==> config.mk <==
export PLATFORM = asap7
export DESIGN_NAME = fetch_unit_flat
export DESIGN_NICKNAME = d
export VERILOG_FILES = /design/src/rtl/fetch_unit_if.sv /design/src/rtl/fetch_unit.sv /design/src/flat_wrapper.sv
export SDC_FILE = /design/constraint.sdc
export NUM_CORES = 1
export LEC_CHECK = 0
export BUFFER_PORTS_ARGS = -buffer_cell BUFx2_ASAP7_75t_R
export CAP_MARGIN = 30
export CORE_UTILIZATION = 35
export CORNER = BC
export DETAILED_ROUTE_END_ITERATION = 16
export GPL_ROUTABILITY_DRIVEN = 1
export PLACE_DENSITY = 0.64
export SYNTH_ARGS = -nofsm -noshare
export SYNTH_HDL_FRONTEND = slang
export SYNTH_SLANG_ARGS = --single-unit
export TNS_END_PERCENT = 5
==> constraint.sdc <==
# times in ps, capacitances in fF
create_clock -name clk -period 390 [get_ports clk]
set_input_delay 39 -clock clk [delete_from_list [all_inputs] [get_ports clk]]
set_output_delay 39 -clock clk [all_outputs]
set_load 1 [all_outputs]
==> src/rtl/fetch_unit_if.sv <==
// Fetch-stage bus: instruction-memory handshake on one side, decode/control
// signals on the other. The fetch unit is the master.
interface fetch_unit_if #(
   parameter int ADDR_W = 64,
   parameter int CNT_W  = 32
);
   logic              imem_req;
   logic [ADDR_W-1:0] imem_addr;
   logic              imem_ack;
   logic [31:0]       imem_rdata;
   logic [31:0]       instr;
   logic [10:0]       opcode;
   logic [ADDR_W-1:0] instr_pc;
   logic              instr_valid;
   logic              pc_src;
   logic [ADDR_W-1:0] branch_offset;
   logic              stall;
   logic [CNT_W-1:0]  retired;

   modport master (
      output imem_req, imem_addr, instr, opcode, instr_pc, instr_valid, retired,
      input  imem_ack, imem_rdata, pc_src, branch_offset, stall
   );

   modport slave (
      input  imem_req, imem_addr, instr, opcode, instr_pc, instr_valid, retired,
      output imem_ack, imem_rdata, pc_src, branch_offset, stall
   );
endinterface

==> src/rtl/fetch_unit.sv <==
// LEGv8 instruction fetch: req/ack word reads, latched instruction for decode,
// next-PC selection from pc_src and the word branch offset.
//
// state | meaning
// FETCH | imem_req high, waiting for imem_ack at address pc
// EXEC  | instr valid to decode; advance pc and retire when stall is low
module fetch_unit #(
   parameter int                ADDR_W   = 64,
   parameter logic [ADDR_W-1:0] PC_RESET = '0,
   parameter int                CNT_W    = 32
) (
   input logic         clk,
   input logic         rst,
   fetch_unit_if.master bus
);
   typedef enum logic {FETCH = 1'b0, EXEC = 1'b1} state_t;

   state_t            state, state_nxt;
   logic [ADDR_W-1:0] pc, pc_nxt;
   logic [ADDR_W-1:0] instr_pc, instr_pc_nxt;
   logic [31:0]       instr, instr_nxt;
   logic [CNT_W-1:0]  retired, retired_nxt;

   always_ff @(posedge clk or posedge rst) begin
      if (rst) begin
         state    <= FETCH;
         pc       <= PC_RESET;
         instr    <= '0;
         instr_pc <= '0;
         retired  <= '0;
      end else begin
         state    <= state_nxt;
         pc       <= pc_nxt;
         instr    <= instr_nxt;
         instr_pc <= instr_pc_nxt;
         retired  <= retired_nxt;
      end
   end

   // pc_src/branch_offset only reach pc_nxt on a non-stalled EXEC edge, so
   // unknown values there while unsampled never land in a register.
   always_comb begin
      state_nxt    = state;
      pc_nxt       = pc;
      instr_nxt    = instr;
      instr_pc_nxt = instr_pc;
      retired_nxt  = retired;
      case (state)
         FETCH: begin
            if (bus.imem_ack) begin
               instr_nxt    = bus.imem_rdata;
               instr_pc_nxt = pc;
               state_nxt    = EXEC;
            end
         end
         EXEC: begin
            if (!bus.stall) begin
               if (bus.pc_src)
                  pc_nxt = instr_pc + (bus.branch_offset << 2);
               else
                  pc_nxt = instr_pc + ADDR_W'(4);
               retired_nxt = retired + CNT_W'(1);
               state_nxt   = FETCH;
            end
         end
         default: state_nxt = FETCH;
      endcase
   end

   assign bus.imem_req    = (state == FETCH);
   assign bus.instr_valid = (state == EXEC);
   assign bus.imem_addr   = pc;
   assign bus.instr       = instr;
   assign bus.opcode      = instr[31:21];
   assign bus.instr_pc    = instr_pc;
   assign bus.retired     = retired;
endmodule

==> src/flat_wrapper.sv <==
// flat-port wrapper written by rule: the top's interface ports become plain ports
module fetch_unit_flat 
#(
   parameter int                ADDR_W   = 64,
   parameter logic [ADDR_W-1:0] PC_RESET = '0,
   parameter int                CNT_W    = 32
)
  (clk, rst, bus_imem_req, bus_imem_addr, bus_instr, bus_opcode, bus_instr_pc, bus_instr_valid, bus_retired, bus_imem_ack, bus_imem_rdata, bus_pc_src, bus_branch_offset, bus_stall);
  fetch_unit_if #(.ADDR_W(ADDR_W), .CNT_W(CNT_W)) bus_i ();
  input logic clk;
  input logic rst;
  output wire logic [$bits(bus_i.imem_req)-1:0] bus_imem_req;
  output wire logic [$bits(bus_i.imem_addr)-1:0] bus_imem_addr;
  output wire logic [$bits(bus_i.instr)-1:0] bus_instr;
  output wire logic [$bits(bus_i.opcode)-1:0] bus_opcode;
  output wire logic [$bits(bus_i.instr_pc)-1:0] bus_instr_pc;
  output wire logic [$bits(bus_i.instr_valid)-1:0] bus_instr_valid;
  output wire logic [$bits(bus_i.retired)-1:0] bus_retired;
  input wire logic [$bits(bus_i.imem_ack)-1:0] bus_imem_ack;
  input wire logic [$bits(bus_i.imem_rdata)-1:0] bus_imem_rdata;
  input wire logic [$bits(bus_i.pc_src)-1:0] bus_pc_src;
  input wire logic [$bits(bus_i.branch_offset)-1:0] bus_branch_offset;
  input wire logic [$bits(bus_i.stall)-1:0] bus_stall;
  assign bus_imem_req = bus_i.imem_req;
  assign bus_imem_addr = bus_i.imem_addr;
  assign bus_instr = bus_i.instr;
  assign bus_opcode = bus_i.opcode;
  assign bus_instr_pc = bus_i.instr_pc;
  assign bus_instr_valid = bus_i.instr_valid;
  assign bus_retired = bus_i.retired;
  assign bus_i.imem_ack = bus_imem_ack;
  assign bus_i.imem_rdata = bus_imem_rdata;
  assign bus_i.pc_src = bus_pc_src;
  assign bus_i.branch_offset = bus_branch_offset;
  assign bus_i.stall = bus_stall;
  fetch_unit #(.ADDR_W(ADDR_W), .PC_RESET(PC_RESET), .CNT_W(CNT_W)) u_core (.clk(clk), .rst(rst), .bus(bus_i));
endmodule
==> asap7_excerpts/config.mk <==
# Excerpt of asap7/config.mk
# The design's config.mk overrides what is set with ?=.
export DONT_USE_CELLS          = *x1p*_ASAP7* *xp*_ASAP7*
export DONT_USE_CELLS          += SDF* ICG*
export IO_PLACER_H             ?= M4
export IO_PLACER_V             ?= M5
export PLACE_DENSITY ?= 0.60
export MIN_ROUTING_LAYER       ?= M2
export MIN_CLK_ROUTING_LAYER   ?= M4
export MAX_ROUTING_LAYER       ?= M7
==> asap7_excerpts/tech.lef <==
# Excerpt of asap7/lef/asap7_tech_1x_201209.lef
LAYER M1
  TYPE ROUTING ;
  DIRECTION VERTICAL ;
  PITCH 0.036 ;
  WIDTH 0.018 ;
END M1
LAYER M2
  TYPE ROUTING ;
  DIRECTION HORIZONTAL ;
  WIDTH 0.018 ;
  PITCH 0.045 0.036 ;
END M2
LAYER M3
  TYPE ROUTING ;
  DIRECTION VERTICAL ;
  PITCH 0.036 ;
  WIDTH 0.018 ;
END M3
LAYER M4
  TYPE ROUTING ;
  DIRECTION HORIZONTAL ;
  PITCH 0.048 ;
  WIDTH 0.024 ;
END M4
LAYER M5
  TYPE ROUTING ;
  DIRECTION VERTICAL ;
  PITCH 0.048 ;
  WIDTH 0.024 ;
END M5
LAYER M6
  TYPE ROUTING ;
  DIRECTION HORIZONTAL ;
  PITCH 0.064 ;
  WIDTH 0.032 ;
END M6
LAYER M7
  TYPE ROUTING ;
  DIRECTION VERTICAL ;
  PITCH 0.064 ;
  WIDTH 0.032 ;
  TYPE ROUTING ;
  DIRECTION VERTICAL ;
END M7
# Excerpt of asap7/lef/asap7sc7p5t_28_R_1x_220121a.lef
SITE asap7sc7p5t
  CLASS CORE ;
  SIZE 0.054 BY 0.270 ;
END asap7sc7p5t
==> asap7_excerpts/setRC.tcl <==
# Excerpt of asap7/setRC.tcl
# kohm/um and fF/um, for estimates until the routed wires are extracted.
set_layer_rc -layer M2 -resistance 4.62311E-02 -capacitance 1.84542E-01
set_layer_rc -layer M3 -resistance 3.63251E-02 -capacitance 1.53955E-01
set_layer_rc -layer M4 -resistance 2.03083E-02 -capacitance 1.89434E-01
set_layer_rc -layer M5 -resistance 1.93005E-02 -capacitance 1.71593E-01
set_layer_rc -layer M6 -resistance 1.18619E-02 -capacitance 1.76146E-01
set_layer_rc -layer M7 -resistance 1.25311E-02 -capacitance 1.47030E-01
set_wire_rc -signal -resistance 3.23151E-02 -capacitance 1.73323E-01
set_wire_rc -clock -resistance 5.13971E-02 -capacitance 1.44549E-01
==> asap7_excerpts/cells.lib <==
/* An excerpt, not the whole library; the values are those that the flow read. It holds, for a
   selection of cell families, the type with the most instances after synthesis of run 1. Some cells
   of the worst setup path after layout of run 1 are included. Delay tables are given for some arcs
   of that path, cut to the rows and columns near its slews and loads. The other tables are samples,
   cut to their first index points. All files have the units and conditions of the first. Everything
   else is left out. */
/* asap7/lib/NLDM/asap7sc7p5t_AO_RVT_FF_nldm_211120.lib.gz */
library (asap7sc7p5t_AO_RVT_FF_nldm_211120) {
  delay_model : table_lookup;
  capacitive_load_unit (1,ff);
  leakage_power_unit : "1pW";
  time_unit : "1ps";
  voltage_unit : "1V";
  input_threshold_pct_fall : 50;
  input_threshold_pct_rise : 50;
  nom_temperature : 0;
  nom_voltage : 0.77;
  output_threshold_pct_fall : 50;
  output_threshold_pct_rise : 50;
  slew_lower_threshold_pct_fall : 10;
  slew_lower_threshold_pct_rise : 10;
  slew_upper_threshold_pct_fall : 90;
  slew_upper_threshold_pct_rise : 90;
  operating_conditions (PVT_0P77V_0C) {
    process : 1;
    temperature : 0;
    voltage : 0.77;
  }
  lu_table_template (delay_template_7x7_x1) {
    variable_1 : input_net_transition;
    variable_2 : total_output_net_capacitance;
  }
  cell (AO31x2_ASAP7_75t_R) {
    area : 0.23328;
    pin (Y) {
      direction : output;
      function : "(A1 * A2 * A3) + (B)";
      timing () {
        related_pin : "A3";
        timing_sense : positive_unate;
        timing_type : combinational;
        cell_rise (delay_template_7x7_x1) {
          index_1 ("5, 10");
          index_2 ("1.44, 2.88");
          values ( \
            "15.8934, 18.4485", \
            "16.613, 19.1624" \
          );
        }
      }
    }
    pin (A1) {
      direction : input;
      capacitance : 1.23661;
    }
    pin (A2) {
      direction : input;
      capacitance : 1.15767;
    }
    pin (A3) {
      direction : input;
      capacitance : 1.1476;
    }
    pin (B) {
      direction : input;
      capacitance : 0.995971;
    }
  }
}
/* asap7/lib/NLDM/asap7sc7p5t_INVBUF_RVT_FF_nldm_220122.lib.gz */
library (asap7sc7p5t_INVBUF_RVT_FF_nldm_211120) {
  lu_table_template (delay_template_7x7_x1) {
    variable_1 : input_net_transition;
    variable_2 : total_output_net_capacitance;
  }
  cell (BUFx2_ASAP7_75t_R) {
    area : 0.0729;
    leakage_power () {
      value : 86.9786;
    }
    pin (Y) {
      direction : output;
      function : "A";
    }
    pin (A) {
      direction : input;
      capacitance : 0.577042;
    }
  }
  cell (INVx1_ASAP7_75t_R) {
    area : 0.04374;
    leakage_power () {
      value : 32.6162;
    }
    pin (Y) {
      direction : output;
      function : "!A";
      timing () {
        related_pin : "A";
        timing_sense : negative_unate;
        timing_type : combinational;
        cell_rise (delay_template_7x7_x1) {
          index_1 ("10, 20, 40");
          index_2 ("2.88, 5.76, 11.52");
          values ( \
            "12.5882, 20.1878, 35.2695", \
            "16.0743, 23.6779, 38.7117", \
            "21.4407, 30.6086, 45.8807" \
          );
        }
      }
    }
    pin (A) {
      direction : input;
      capacitance : 0.683716;
    }
  }
}
/* asap7/lib/NLDM/asap7sc7p5t_SIMPLE_RVT_FF_nldm_211120.lib.gz */
library (asap7sc7p5t_SIMPLE_RVT_FF_nldm_250407) {
  lu_table_template (delay_template_7x7) {
    variable_1 : input_net_transition;
    variable_2 : total_output_net_capacitance;
  }
  power_lut_template (power_template_7x7) {
    variable_1 : input_transition_time;
    variable_2 : total_output_net_capacitance;
  }
  cell (AND2x2_ASAP7_75t_R) {
    area : 0.08748;
    cell_leakage_power : 91.3895;
    leakage_power () {
      value : 91.3895;
    }
    pin (Y) {
      direction : output;
      function : "(A * B)";
    }
    pin (A) {
      direction : input;
      capacitance : 0.565527;
    }
    pin (B) {
      direction : input;
      capacitance : 0.577011;
    }
  }
  cell (AND4x1_ASAP7_75t_R) {
    area : 0.10206;
    pin (Y) {
      direction : output;
      function : "(A * B * C * D)";
      timing () {
        related_pin : "A";
        timing_sense : positive_unate;
        timing_type : combinational;
        cell_rise (delay_template_7x7) {
          index_1 ("10, 20, 40");
          index_2 ("0.72, 1.44, 2.88");
          values ( \
            "20.1919, 23.0759, 27.9072", \
            "22.7831, 25.654, 30.4707", \
            "26.5672, 29.4923, 34.4487" \
          );
        }
      }
    }
    pin (A) {
      direction : input;
      capacitance : 0.65759;
    }
    pin (B) {
      direction : input;
      capacitance : 0.613859;
    }
    pin (C) {
      direction : input;
      capacitance : 0.612111;
    }
    pin (D) {
      direction : input;
      capacitance : 0.630056;
    }
  }
  cell (XNOR2x2_ASAP7_75t_R) {
    area : 0.16038;
    cell_leakage_power : 154.365;
    leakage_power () {
      value : 154.365;
    }
    pin (Y) {
      direction : output;
      function : "(A * B) + (!A * !B)";
      internal_power () {
        related_pin : "B";
        rise_power (power_template_7x7) {
          index_1 ("5, 10, 20");
          index_2 ("1.44, 2.88");
          values ( \
            "1.28126, 1.30148", \
            "1.26902, 1.28803", \
            "1.2616, 1.28099" \
          );
        }
      }
    }
    pin (A) {
      direction : input;
      capacitance : 1.08224;
    }
    pin (B) {
      direction : input;
      capacitance : 1.01434;
    }
  }
}
/* asap7/lib/NLDM/asap7sc7p5t_SEQ_RVT_FF_nldm_220123.lib */
library (asap7sc7p5t_SEQ_RVT_FF_nldm_220123) {
  lu_table_template (delay_template_7x7) {
    variable_1 : input_net_transition;
    variable_2 : total_output_net_capacitance;
  }
  power_lut_template (passive_power_template_7x1) {
    variable_1 : input_transition_time;
  }
  cell (DFFASRHQNx1_ASAP7_75t_R) {
    area : 0.37908;
    leakage_power () {
      value : 190.671;
    }
    pin (QN) {
      direction : output;
      function : "IQN";
      timing () {
        related_pin : "CLK";
        timing_sense : non_unate;
        timing_type : rising_edge;
        cell_fall (delay_template_7x7) {
          index_1 ("10, 20, 40");
          index_2 ("1.44, 2.88, 5.76");
          values ( \
            "41.9779, 48.2945, 57.9249", \
            "44.7739, 51.0991, 60.73", \
            "48.9207, 55.2367, 64.8754" \
          );
        }
      }
    }
    pin (CLK) {
      direction : input;
      capacitance : 0.503152;
      internal_power () {
        when : "(!D * !RESETN * !SETN * !QN)";
        rise_power (passive_power_template_7x1) {
          index_1 ("5, 10");
          values ( \
            "0.3345, 0.32966" \
          );
        }
      }
    }
    pin (D) {
      direction : input;
      capacitance : 0.623429;
    }
    pin (RESETN) {
      direction : input;
      capacitance : 0.802909;
    }
    pin (SETN) {
      direction : input;
      capacitance : 1.16446;
    }
    ff (IQN,IQNN) {
      clear : "!SETN";
      clocked_on : "CLK";
      next_state : "!D";
      preset : "!RESETN";
    }
  }
}
# ---- Word-level counts from Yosys, hierarchy flattened
# Cells that the tools add are included.
dict set report word_totals {
  ff_bits 193
  word_cells 16
}
dict set report op_classes {
  addsub 3
  n_mux 4
  bitwise_logic 2
  n_reduce_logical 2
}
# operator count
set ops {}
lappend ops {{64-bit by 3-bit adder with 64-bit output, second input constant} 1}
lappend ops {{64-bit adder} 1}
lappend ops {{64-bit two-way mux} 1}
lappend ops {{32-bit by 1-bit adder with 32-bit output, second input constant} 1}
lappend ops {{2-bit AND reduction} 2}
lappend ops {{1-bit two-way mux} 2}
lappend ops {{1-bit NOT} 2}
lappend ops {{1-bit case mux with 2 select lines} 1}

# ---- Longest topological paths before layout
# Gate-level depths: netlist of run 1.
dict set report depth {
  ltp_word 2
  depth_mapped 13
  ltp_nobuf 12
}

# ---- Least setup slack after synthesis of run 1
# No wires, ideal clock.
dict set report synth_timing {
  path_kind {reg-to-reg}
  start {register u_core.state (netlist: u_core.bus.instr_valid)}
  end {register u_core.retired[31] (netlist: u_core.bus.retired[31])}
  setup_time_ps 15.2
  arrival_time_ps 341.1
  required_ps 374.8
  setup_slack_ps 33.6
  stages_incl_launch_ff 11
  path_buffers 1
  period_less_slack_ps 356.4
  cell_sequence {DFFASRHQNx1 -> BUFx6f -> OR3x1 -> OR3x2 -> OR5x1 -> OR4x2 -> OR3x2 -> OR4x1 -> OR3x2 -> OR4x1 -> XNOR2x1}
}
dict set report synth_via {
  elab_chain_len 1
}
# item line
set synth_lines {}
lappend synth_lines {{from (decl)} fetch_unit.sv:18} ;# state_t state, state_nxt;
lappend synth_lines {{from (signal assigned)} fetch_unit.sv:32} ;# state <= state_nxt;
lappend synth_lines {{2-bit AND reduction (no line)} -}
lappend synth_lines {{to (signal assigned)} fetch_unit.sv:36} ;# retired <= retired_nxt;
lappend synth_lines {{to (decl)} fetch_unit.sv:22} ;# logic [CNT_W-1:0] retired, retired_nxt;
# No other way between the ends.
# A chain may end at the register's enable or synchronous reset.

# ---- Worst setup path in the final report of run 1
dict set report layout_timing {
  start {register u_core.instr_pc[2] (netlist: u_core.bus.instr_pc[2])}
  end {register u_core.pc[62] (netlist: u_core.bus.imem_addr[62])}
}
dict set report layout_via {
  elab_chain_len 2
  elab_cells_between_ends 3
  classes_between {add/sub: 2; mux: 1}
}
# item line
set layout_lines {}
lappend layout_lines {{from (decl)} fetch_unit.sv:20} ;# logic [ADDR_W-1:0] instr_pc, instr_pc_nxt;
lappend layout_lines {{from (signal assigned)} fetch_unit.sv:35} ;# instr_pc <= instr_pc_nxt;
lappend layout_lines {{64-bit by 3-bit adder with 64-bit output or 64-bit adder (tied branches)} {fetch_unit.sv:61, fetch_unit.sv:59}}
lappend layout_lines {{64-bit two-way mux *} fetch_unit.sv:58} ;# if (bus.pc_src)
lappend layout_lines {{to (signal assigned)} fetch_unit.sv:33} ;# pc <= pc_nxt;
lappend layout_lines {{to (decl)} fetch_unit.sv:19} ;# logic [ADDR_W-1:0] pc, pc_nxt;
# Every way passes the cells marked *; elsewhere a longest branch is shown, timed or not.

# ---- Use of the excerpt's cells after synthesis of run 1
# cell_type count total_area_um2
set synth_cell_usage {}
lappend synth_cell_usage {AND2x2 269 23.532}
lappend synth_cell_usage {INVx1 216 9.448}
lappend synth_cell_usage {DFFASRHQNx1 193 73.162}
lappend synth_cell_usage {XNOR2x2 166 26.623}
lappend synth_cell_usage {BUFx2 165 12.028}
lappend synth_cell_usage {AND4x1 19 1.939}
lappend synth_cell_usage {AO31x2 18 4.199}
lappend synth_cell_usage {{other types (30)} 996 105.370}
lappend synth_cell_usage {{all cells} 2042 256.302}

# ---- Cell delays on the worst setup path of the routed design of run 1
# With extracted wires. A load is pins plus wire; the timer also models wire resistance, so a delay can differ from the table's value at that load.
dict set report layout_path_start {
  path_kind {reg-to-reg}
  launch_clk_at_ps 64.7
}
# cell_type arc edge_in_out wire_delay_in_ps in_slew_ps load_cap_fF cell_delay_ps t_out_ps
set layout_path_arcs {}
lappend layout_path_arcs {DFFASRHQNx1 CLK->QN rise->fall 0.0 12.5 2.02 45.1 109.9}
lappend layout_path_arcs {INVx1 A->Y fall->rise 0.2 22.8 2.99 17.0 127.0}
lappend layout_path_arcs {OAI21x1 B->Y rise->fall 0.3 23.0 3.81 17.8 145.1}
lappend layout_path_arcs {FAx1 B->CON fall->rise 0.2 24.2 3.32 34.3 179.6}
lappend layout_path_arcs {AND2x2 B->Y rise->rise 0.2 55.0 1.23 23.5 203.3}
lappend layout_path_arcs {MAJx2 C->Y rise->rise 0.1 8.9 0.59 16.5 219.9}
lappend layout_path_arcs {AO22x1 B1->Y rise->rise 0.1 7.1 4.54 26.1 246.1}
lappend layout_path_arcs {AO211x2 A1->Y rise->rise 1.6 32.8 2.38 29.8 277.5}
lappend layout_path_arcs {AO21x1 A2->Y rise->rise 0.4 12.9 4.75 25.5 303.4}
lappend layout_path_arcs {AO211x2 A1->Y rise->rise 0.9 32.1 5.10 33.4 337.7}
lappend layout_path_arcs {AND4x1 A->Y rise->rise 1.1 22.1 2.45 29.2 368.0}
lappend layout_path_arcs {OR3x1 C->Y rise->rise 0.5 21.2 1.17 16.2 384.8}
lappend layout_path_arcs {AO31x2 A3->Y rise->rise 0.0 9.7 0.66 15.2 400.0}
dict set report layout_path_end {
  arrival_time_ps 400.1
  required_ps 437.2
  setup_slack_ps 37.1
}

==> results of run 1 <==
[worst max-delay path by stage]
stage,from,endpoint,slack [ps],cells after the start
2_1_floorplan,u_core.bus.instr_valid,u_core.bus.retired[31],34,10
3_3_place_gp,bus_pc_src,u_core.bus.imem_addr[36],30,13
3_5_place_dp,bus_pc_src,u_core.bus.imem_addr[36],30,13
4_1_cts,u_core.bus.retired[0],u_core.bus.retired[31],37,9
5_1_grt,u_core.bus.instr_pc[2],u_core.bus.imem_addr[62],29,12
6_report,u_core.bus.instr_pc[2],u_core.bus.imem_addr[62],37,12
[area by class of cell]
| cell class | count | area (um2) |
|---|---|---|
| Clock buffer | 17 | 5.307 |
| Inverter | 216 | 9.492 |
| Multi-Input combinational cell | 1466 | 161.6 |
| Tap cell | 248 | 7.232 |
| Sequential cell | 193 | 73.16 |
| Fill cell | 3637 | 423.6 |
| Timing Repair Buffer | 395 | 29.68 |
| Tie cell | 193 | 8.442 |
| Clock inverter | 14 | 3.222 |
[power breakdown]
| part | total [mW] | internal, mW | switching [mW] |
|---|---|---|---|
| combinational | 3.31 | 1.80 | 1.51 |
| sequential | 1.45 | 1.13 | 0.322 |
| clock | 0.799 | 0.427 | 0.372 |
| total | 5.55 | 3.35 | 2.20 |
[metrics by stage]
stage / power [mW] / std cells / cell area (um2) / util
6_report: 5.553 / 2742 / 298.1 / 0.4131
5_1_grt: 5.757 / 2742 / 298.1 / 0.4131
4_1_cts: 5.572 / 2742 / 298.1 / 0.4131
3_5_place_dp: 4.745 / 2645 / 284.8 / 0.3946
3_3_place_gp: 4.723 / 2645 / 284.8 / 0.3946
2_1_floorplan: 4.103 / 2234 / 264.7 / -
[worst max-delay path: cells and delay by family, from the launching register on]
kind                       cells  cell delay, ps
DFF                            1              45
and+or+nand+nor                3              69
AOI/OAI and AO/OA              6             148
adders and majority gates      2              51
buffers and inverters          1              17
[metal layers]
metal	vias to the layer above	global-route usage
M7	-	0
M6	0	0
M5	0	0.03052
M4	206	0.03784
M3	1232	0.1920
M2	11350	0.2225
M1	7643	-
[cells in the final DEF, fill, tap and decap left out, types with 19 or more instances in the layout]
cell and count:
AO22x1 62, TIEHIx1 193, OAI21x1 72, NAND2x1 134
INVx1 215, AND2x2 269, OR3x1 32, OR2x2 37
NOR2x1 59, AND3x1 65, BUFx2 368, OA21x2 148
DFFASRHQNx1 193, OA211x2 61, AO32x1 60, AO221x1 25
AND4x1 19, AO21x1 130, XNOR2x2 166
[state kept, by name, indices dropped and copies added, names as in the netlist]
signal                  count
u_core.bus.instr_pc        64
u_core.bus.instr_valid      1
u_core.bus.imem_addr       64
u_core.bus.retired         32
u_core.bus.instr           32
[cell families after synthesis]
family          Yosys count  share of synthesized area
compound gates          629                     0.2884
xor+xnor                168                     0.1052
fa+ha+maj                16                   0.008476
buf+inv                 382                    0.08436
flops                   193                     0.2855
other cells               1                  0.0001707
simple gates            653                     0.2279
[what timing repair did]
action | in CTS | in global routing
hold endpoints to repair | 49 | 0
gates resized for setup | 0 | 0
setup endpoints to repair | 0 | 0
hold buffers | 66 | 0
==> results.json, run 1 <==
{
  "synth_common_cells": "269 x AND2x2, 216 x INVx1, 193 x DFFASRHQNx1, 166 x XNOR2x2, 165 x BUFx2",
  "grt_first_pass_wirelength_um": 10360,
  "dieArea_um2": 844.5,
  "min_from": "bus_stall",
  "ys_async_sr_fraction": 1.000,
  "path_class": "reg -> reg",
  "synth_area_per_cell_um2": 0.1255,
  "drive_gt1_frac": 0.4675,
  "min_path_cells": 4,
  "clockBufferDepth": 2,
  "maxSlewHeadroom": 0.2039,
  "status": "finished, final reports clean",
  "p_leak_nw": 172.9,
  "crit_fanout": 4,
  "ys_seq_area_frac": 0.2855,
  "crit_path_start_kind": "register",
  "rows": 99,
  "cts-root-buf": "BUFx8",
  "area_delta_synth_final_pct": 16.32,
  "initial_utilization": 0.3551,
  "path_clk_slew_ps": 12,
  "finalCriticalPeriod_ps": 352.9,
  "ys_ff_latch": 193,
  "first_pass_iters": 6,
  "m2Wirelength_um": 2634,
  "ys_dominant_reg_cell": "DFFASRHQNx1",
  "power_density_mw_per_mm2": 18630,
  "r2r_setup_slack_ps": 37,
  "period_share": 0.9048,
  "io_buffers": 303,
  "first_iter_violations": 417,
  "crit_chain": "INVx1 > OAI21x1 > FAx1 > AND2x2 > MAJx2 > AO22x1 > AO211x2 > AO21x1 > AO211x2 > AND4x1 > OR3x1 > AO31x2",
  "skew_ps": 6.891,
  "route.vias.total": 20430,
  "hold_path.class": "in -> reg",
  "reg2reg_depth": 12,
  "grt_pass1_vias": 18370,
  "cts_num_sinks": 193,
  "fmax_mhz": 2834,
  "place_congestion": 0.5917,
  "ys_top_cells_by_area": "DFFASRHQNx1 29%, XNOR2x2 10%, AND2x2 9.2%",
  "r2r_end": "u_core.bus.imem_addr[62]",
  "dp_hpwl_um": 5473,
  "routed_wl_um": 6983,
  "arrival_ps": 400,
  "cap_violations": 0,
  "tritoncts": "built",
  "synth.distinct_cells": 37,
  "m4_length_um": 782,
  "setup_viol": 0,
  "dp_slack_ps": 29.77,
  "max_stage_delay_ps": 45,
  "tightestPinTransition_ps": 254.7,
  "hold_ws_ps": 8.133,
  "fin_nets": 2584,
  "io_pins": 306,
  "end_kind": "register",
  "core_um2": 721.7,
  "cpMostUsedCell": "AO211x2",
  "antenna_left": 0,
  "die_w_um": 29.06,
  "crit_path_top_delay_cell": "DFFASRHQNx1",
  "synth.top_cell.area_share": 0.2855,
  "globalRouteTotalUtil": 0.09836,
  "layout_setup_ws_ps": 37.14,
  "cts_setup_buffers": 0,
  "required_ps": 437,
  "rsz0062_at_grt": "no",
  "ir_drop_mv": 7.138,
  "finalHoldViolations": 0,
  "final.setup.tns_ps": 0,
  "grt_max_degree": 100,
  "drc": 0,
  "grt_remaining_overflow": 0,
  "route.m3.wl_um": 3258,
  "synth_warnings": 1,
  "clk_latency_ps": 65,
  "vias_per_cell": 7.451,
  "synth_area_um2": 256.3,
  "min_to": "u_core.bus.instr_valid",
  "cts_buffers": 17,
  "die-height_um": 29.06,
  "synth_cells": 2042,
  "top_layer": "M5",
  "diodes": 0,
  "r2r_start": "u_core.bus.instr_pc[2]",
  "wl_per_cell_um": 2.547,
  "htreeDepth": 4,
  "yosysMostFrequentCell": "AND2x2",
  "synth_top_area_cell": "DFFASRHQNx1",
  "finalMaxSlewViolations": 0
}
Power figures use the tool's default switching activity.
==> run 2: changes to the inputs <==
CELL_PAD_IN_SITES_DETAIL_PLACEMENT = 1   (was unset)
CELL_PAD_IN_SITES_GLOBAL_PLACEMENT = 2   (was unset)
CORE_UTILIZATION = 34   (was 35)
PLACE_DENSITY = 0.86   (was 0.64)
==> run 2 against run 1 <==
Net effect: non-clock buffer count is 6 higher; register-to-register slack lost 10 ps; setup slack lost 10 ps; flip-flop and latch count did not move; sequential power about the same; worst hold slack worse by 0.96 ps; via count increased by 1.3%; power increased by 0.51%; combinational power barely moved; clock power increased by 0.6%.
==> results.json, run 2 (same netlist as run 1, synthesis figures left out) <==
{
  "fill_cells": 4775,
  "globalRouteTotalUtil": 0.1018,
  "arrival_ps": 413,
  "routed_wl_um": 7474,
  "vias_per_cell": 7.515,
  "ir_drop_mv": 6.647,
  "r2r_start": "u_core.bus.retired[0]",
  "dp.cells": 2651,
  "diodes": 0,
  "setup_viol": 0,
  "p_clk_frac": 0.144,
  "cts_buffers": 17,
  "hold_ws_ps": 7.172,
  "final_common_cell": "BUFx2",
  "io_buffers": 303,
  "place_congestion": 0.5815,
  "grt_pass1_vias": 19270,
  "crit_path_top_delay_cell": "DFFASRHQNx1",
  "path_clk_slew_ps": 12,
  "status": "finished, final reports clean",
  "cts_num_sinks": 193,
  "dp_hpwl_um": 5806,
  "grt_max_degree": 89,
  "finalMaxSlewViolations": 0,
  "initial_utilization": 0.3433,
  "grt_first_pass_wirelength_um": 11030,
  "rows": 101,
  "tritoncts": "built",
  "final.setup.tns_ps": 0,
  "maxSlewHeadroom": 0.2517,
  "wl_per_cell_um": 2.715,
  "crit_chain": "OR3x1 > OR3x2 > OR5x1 > OR4x2 > OR3x2 > OR4x1 > OR3x2 > OR4x1 > XNOR2x1",
  "cts_setup_buffers": 0,
  "dp_slack_ps": 20.59,
  "io_pins": 306,
  "finalCriticalPeriod_ps": 362.9,
  "die-height_um": 29.46,
  "sw_frac_of_total": 0.3975,
  "fin_nets": 2590,
  "power_switching_mw": 2.218,
  "finalHoldViolations": 0,
  "worstPathBufferInverterCount": 0,
  "critical-path-top-delay-family": "simple AND/OR/NAND/NOR gates",
  "placedInstanceArea_um2": 285.0,
  "clk_latency_ps": 69,
  "tightestPinTransition_ps": 239.4,
  "required_ps": 441,
  "drc": 0,
  "cts-root-buf": "BUFx8",
  "skew_ps": 12.98,
  "min_from": "bus_stall",
  "layout_setup_ws_ps": 27.06,
  "p_leak_nw": 173.0,
  "antenna_left": 0,
  "clockBufferDepth": 2,
  "end_kind": "register",
  "mostFrequentLayoutCells": "373 x BUFx2, 269 x AND2x2, 215 x INVx1, 193 x DFFASRHQNx1, 193 x TIEHIx1",
  "fmax_mhz": 2755,
  "rsz0062_at_grt": "no",
  "first_iter_violations": 484,
  "fin_util": 0.3994,
  "max_stage_delay_ps": 48,
  "cpMostUsedCell": "OR3x2",
  "p_int_mw": 3.362,
  "core_um2": 746.6,
  "drive_gt1_frac": 0.4688,
  "pwr-share-seq": 0.261,
  "dieArea_um2": 867.6,
  "htreeDepth": 4,
  "fin_cells": 2753,
  "power_mw": 5.581,
  "path_class": "reg -> reg",
  "crit_fanout": 6,
  "hold_path.class": "in -> reg",
  "final_cell_area_um2": 298.2,
  "period_share": 0.9306,
  "first_pass_iters": 4,
  "route.vias.total": 20690,
  "cap_violations": 0,
  "pwr-share-comb": 0.595,
  "die_w_um": 29.46,
  "crit_start": "u_core.bus.retired[0]",
  "crit_path_start_kind": "register",
  "grt_remaining_overflow": 0,
  "area_delta_synth_final_pct": 16.34,
  "cts_resized": 0,
  "power_density_mw_per_mm2": 18720
}
[run 2: metal layers]
layer	part of all wire	wire (um)	global-route usage	up-vias
M1	-	-	-	7656
M2	0.39	2904	0.2332	11790
M5	0.032	239	0.02514	0
M3	0.48	3595	0.2047	1068
M6	0	0	0	0
M4	0.098	734	0.03437	177
M7	0	0	0	-
[run 2: repair_timing]
| action | CTS | global route |
|---|---|---|
| endpoints found under the setup margin | 0 | 0 |
| hold endpoints to repair | 55 | 0 |
| hold buffers | 71 | 0 |
[run 2: power by group through the flow]
stage	Clock, mW	Combinational (mW)	Sequential, mW
after floorplan	0	2.78	1.32
after global placement	0	3.27	1.46
after detailed placement	0	3.29	1.47
after CTS	0.815	3.33	1.46
after global routing	0.838	3.47	1.48
final	0.804	3.32	1.46
[run 2: path summary, 6_finish.rpt]
kind | slack, ps | cells past startpoint | end
max reg2reg | 27 | 9 | u_core.bus.retired[31]
min | 7 | 4 | u_core.bus.instr_valid
min in group asynchronous | 14 | 3 | u_core.bus.retired[22]
max in group asynchronous | 243 | 4 | u_core.bus.imem_addr[46]
min reg2reg | 43 | 2 | u_core.bus.retired[31]
max | 27 | 9 | u_core.bus.retired[31]
[run 2: worst min-delay path, delay by kind of cell]
family / cells / cell delay, ps
buffers and inverters: 3 / 36
AO/OA/AOI/OAI: 1 / 7
[run 2: area by class of cell]
| type | instances | area [um2] | share of cell area |
|---|---|---|---|
| Clock buffer | 18 | 5.540 | 0.01858 |
| Multi-Input combinational cell | 1466 | 161.6 | 0.5419 |
| Clock inverter | 13 | 2.449 | 0.008214 |
| Timing Repair Buffer | 401 | 30.14 | 0.1011 |
| Sequential cell | 193 | 73.16 | 0.2454 |
| Tie cell | 193 | 8.442 | 0.02831 |
| Inverter | 216 | 9.492 | 0.03183 |
| Tap cell | 253 | 7.377 | 0.02474 |
==> run 3: changes to the inputs <==
--- a/config.mk
+++ b/config.mk
@@ -7,2 +7,3 @@
 export LEC_CHECK = 0
+export ABC_AREA = 1
 export BUFFER_PORTS_ARGS = -buffer_cell BUFx2_ASAP7_75t_R
@@ -15,3 +16,3 @@
 export GPL_ROUTABILITY_DRIVEN = 1
-export PLACE_DENSITY = 0.86
+export PLACE_DENSITY = 0.87
 export SYNTH_ARGS = -nofsm -noshare
--- a/constraint.sdc
+++ b/constraint.sdc
@@ -4,2 +4,2 @@
 set_output_delay 39 -clock clk [all_outputs]
-set_load 1 [all_outputs]
+set_load 10 [all_outputs]
==> run 3 against run 2 <==
Net effect: register-to-register slack better by 37 ps; critical path type unchanged; flip-flop and latch count did not move; maximum frequency is 11% higher; global-route usage is 0.33 points lower; sequential share of layout area about the same; first-iteration DRC count is 49% lower; die area fell by 2.3%; clock skew is 9.8 ps higher; clock power is 2% higher; cell area increased by 0.20%; worst hold slack worse by 7.1 ps.
==> results.json, run 3 <==
{
  "cts_setup_buffers": 0,
  "synth_warnings": 1,
  "rows": 100,
  "m2Wirelength_um": 2767,
  "pwr-share-seq": 0.227,
  "finalHoldViolations": 0,
  "synth_common_cells": "386 x INVx1, 297 x NOR2x1, 285 x NAND2x1, 207 x OAI21x1, 193 x DFFASRHQNx1",
  "sw_frac_of_total": 0.5361,
  "route.vias.total": 19240,
  "end_kind": "register",
  "dp_slack_ps": 42.13,
  "first_pass_iters": 4,
  "vias_per_cell": 6.658,
  "fmax_mhz": 3068,
  "placedInstanceArea_um2": 284.4,
  "crit_fanout": 4,
  "p_int_mw": 2.766,
  "clk_latency_ps": 80,
  "layout_setup_ws_ps": 64.10,
  "die_w_um": 29.12,
  "maxSlewHeadroom": 0.4728,
  "finalMaxSlewViolations": 0,
  "synth_area_um2": 250.0,
  "cts_resized": 0,
  "cts_buffers": 17,
  "dp_hpwl_um": 5797,
  "place_congestion": 0.5839,
  "pwr-share-comb": 0.636,
  "cts_num_sinks": 193,
  "arrival_ps": 372,
  "antenna_left": 0,
  "synth_cells": 2082,
  "final_cell_area_um2": 298.8,
  "setup_viol": 0,
  "hold_ws_ps": 0.06285,
  "synth_top_area_cell": "DFFASRHQNx1",
  "grt_remaining_overflow": 0,
  "drc": 0,
  "fin_nets": 2729,
  "area_delta_synth_final_pct": 19.51,
  "cap_violations": 0,
  "skew_ps": 22.78,
  "io_buffers": 303,
  "ys_async_sr_fraction": 1.000,
  "clockBufferDepth": 2,
  "first_iter_violations": 247,
  "synth.distinct_cells": 32,
  "initial_utilization": 0.3423,
  "htreeDepth": 4,
  "status": "finished, final reports clean",
  "required_ps": 436,
  "final_common_cell": "INVx1",
  "path_clk_slew_ps": 13,
  "grt_max_degree": 97,
  "crit_path_start_kind": "register",
  "tritoncts": "built",
  "core_um2": 730.5,
  "synth.top_cell.area_share": 0.2926,
  "final.setup.tns_ps": 0,
  "ir_drop_mv": 7.404,
  "cts-root-buf": "BUFx8",
  "hold_path.class": "in -> reg",
  "synth_area_per_cell_um2": 0.1201,
  "routed_wl_um": 7067,
  "finalCriticalPeriod_ps": 325.9,
  "p_leak_nw": 164.3,
  "grt_pass1_vias": 18490,
  "drive_gt1_frac": 0.2649,
  "wl_per_cell_um": 2.445,
  "yosysMostFrequentCell": "INVx1",
  "m4_length_um": 583,
  "diodes": 0,
  "p_clk_frac": 0.138,
  "mostFrequentLayoutCells": "385 x INVx1, 373 x BUFx2, 297 x NOR2x1, 285 x NAND2x1, 207 x OAI21x1",
  "power_density_mw_per_mm2": 19960,
  "globalRouteTotalUtil": 0.09845,
  "ys_top_cells_by_area": "DFFASRHQNx1 29%, NOR2x1 10%, NAND2x1 10%",
  "ys_seq_area_frac": 0.2926,
  "ys_dominant_reg_cell": "DFFASRHQNx1",
  "rsz0062_at_grt": "no",
  "period_share": 0.8356,
  "dieArea_um2": 847.7,
  "tightestPinTransition_ps": 168.7,
  "path_class": "reg -> reg",
  "power_switching_mw": 3.197,
  "io_pins": 306,
  "die-height_um": 29.12,
  "grt_first_pass_wirelength_um": 10520,
  "route.m3.wl_um": 3573,
  "ys_ff_latch": 193
}
==> run 3: what timing repair did <==
item | CTS | global route
hold buffers | 44 | 26
endpoints found under the hold margin | 67 | 30
setup endpoints to repair | 0 | 0
==> run 3: path summary, 6_finish.rpt <==
| check | startpoint | endpoint | slack, ps | cells past startpoint |
|---|---|---|---|---|
| hold / removal | bus_imem_rdata[17] | u_core.bus.instr[17] | 0.06 | 4 |
| max in group asynchronous | rst | u_core.bus.imem_addr[32] | 258 | 6 |
| min in group asynchronous | rst | u_core.bus.instr_pc[55] | 3 | 5 |
| setup / recovery | u_core.bus.instr_pc[2] | u_core.bus.imem_addr[30] | 64 | 10 |
| hold reg to reg | u_core.bus.imem_addr[62] | u_core.bus.instr_pc[62] | 35 | 2 |
| setup reg to reg | u_core.bus.instr_pc[2] | u_core.bus.imem_addr[30] | 64 | 10 |
==> run 3: logic make-up (layout without fill, tap and decap cells) <==
| logic type | after synthesis | after routing | share of synthesized area |
|---|---|---|---|
| compound gates | 526 | 526 | 0.2286 |
| xor+xnor | 157 | 157 | 0.1011 |
| fa+ha+maj | 2 | 2 | 0.001341 |
| buf+inv | 455 | 820 | 0.09144 |
| flops | 193 | 193 | 0.2926 |
| other cells | 1 | 193 | 0.0001750 |
| simple gates | 748 | 748 | 0.2847 |
==> run 3: final cells by class <==
cell class / count / area (um2)
fillers: 4873 / 431.7
repair buffers: 389 / 29.17
clock inverters: 13 / 3.470
inverters: 400 / 17.74
well taps: 251 / 7.319
flip-flops and latches: 193 / 73.16
clock buffers: 18 / 5.482
multi-input cells: 1433 / 154.0
tie cells: 193 / 8.442
==> run 3: power groups by stage <==
stage | combinational (mW) | clock, mW | sequential [mW]
after floorplan | 3.17 | 0 | 1.33
after global placement | 3.76 | 0 | 1.36
after detailed placement | 3.78 | 0 | 1.37
after CTS | 3.80 | 0.827 | 1.35
after global routing | 3.93 | 0.855 | 1.37
final | 3.79 | 0.822 | 1.35
==> run 3: per-layer routing <==
metal  up-vias  part of all wire  GRT usage
M6           0                 0          0
M3         926              0.51     0.2065
M7           -                 0          0
M4         152             0.082    0.03076
M2       10870              0.39     0.2224
M5           2             0.020    0.01842
M1        7292                 -          -
==> run 3: worst max-delay path, stage by stage (launching register included) <==
cell and delay, ps:
DFFASRHQNx1 53, AOI21x1 24, INVx1 20, FAx1 40, INVx1 22, OAI21x1 28
NAND3x1 22, AOI21x1 24, NOR2x1 18, XOR2x2 26, AO21x1 13
==> run 3: per-stage QoR <==
step,power [mW],utilization,cells
3_3_place_gp,5.115,0.3894,2788
3_5_place_dp,5.145,0.3894,2788
2_1_floorplan,4.508,-,2274
4_1_cts,5.982,0.4060,2863
5_1_grt,6.157,0.4090,2890
6_report,5.963,0.4090,2890
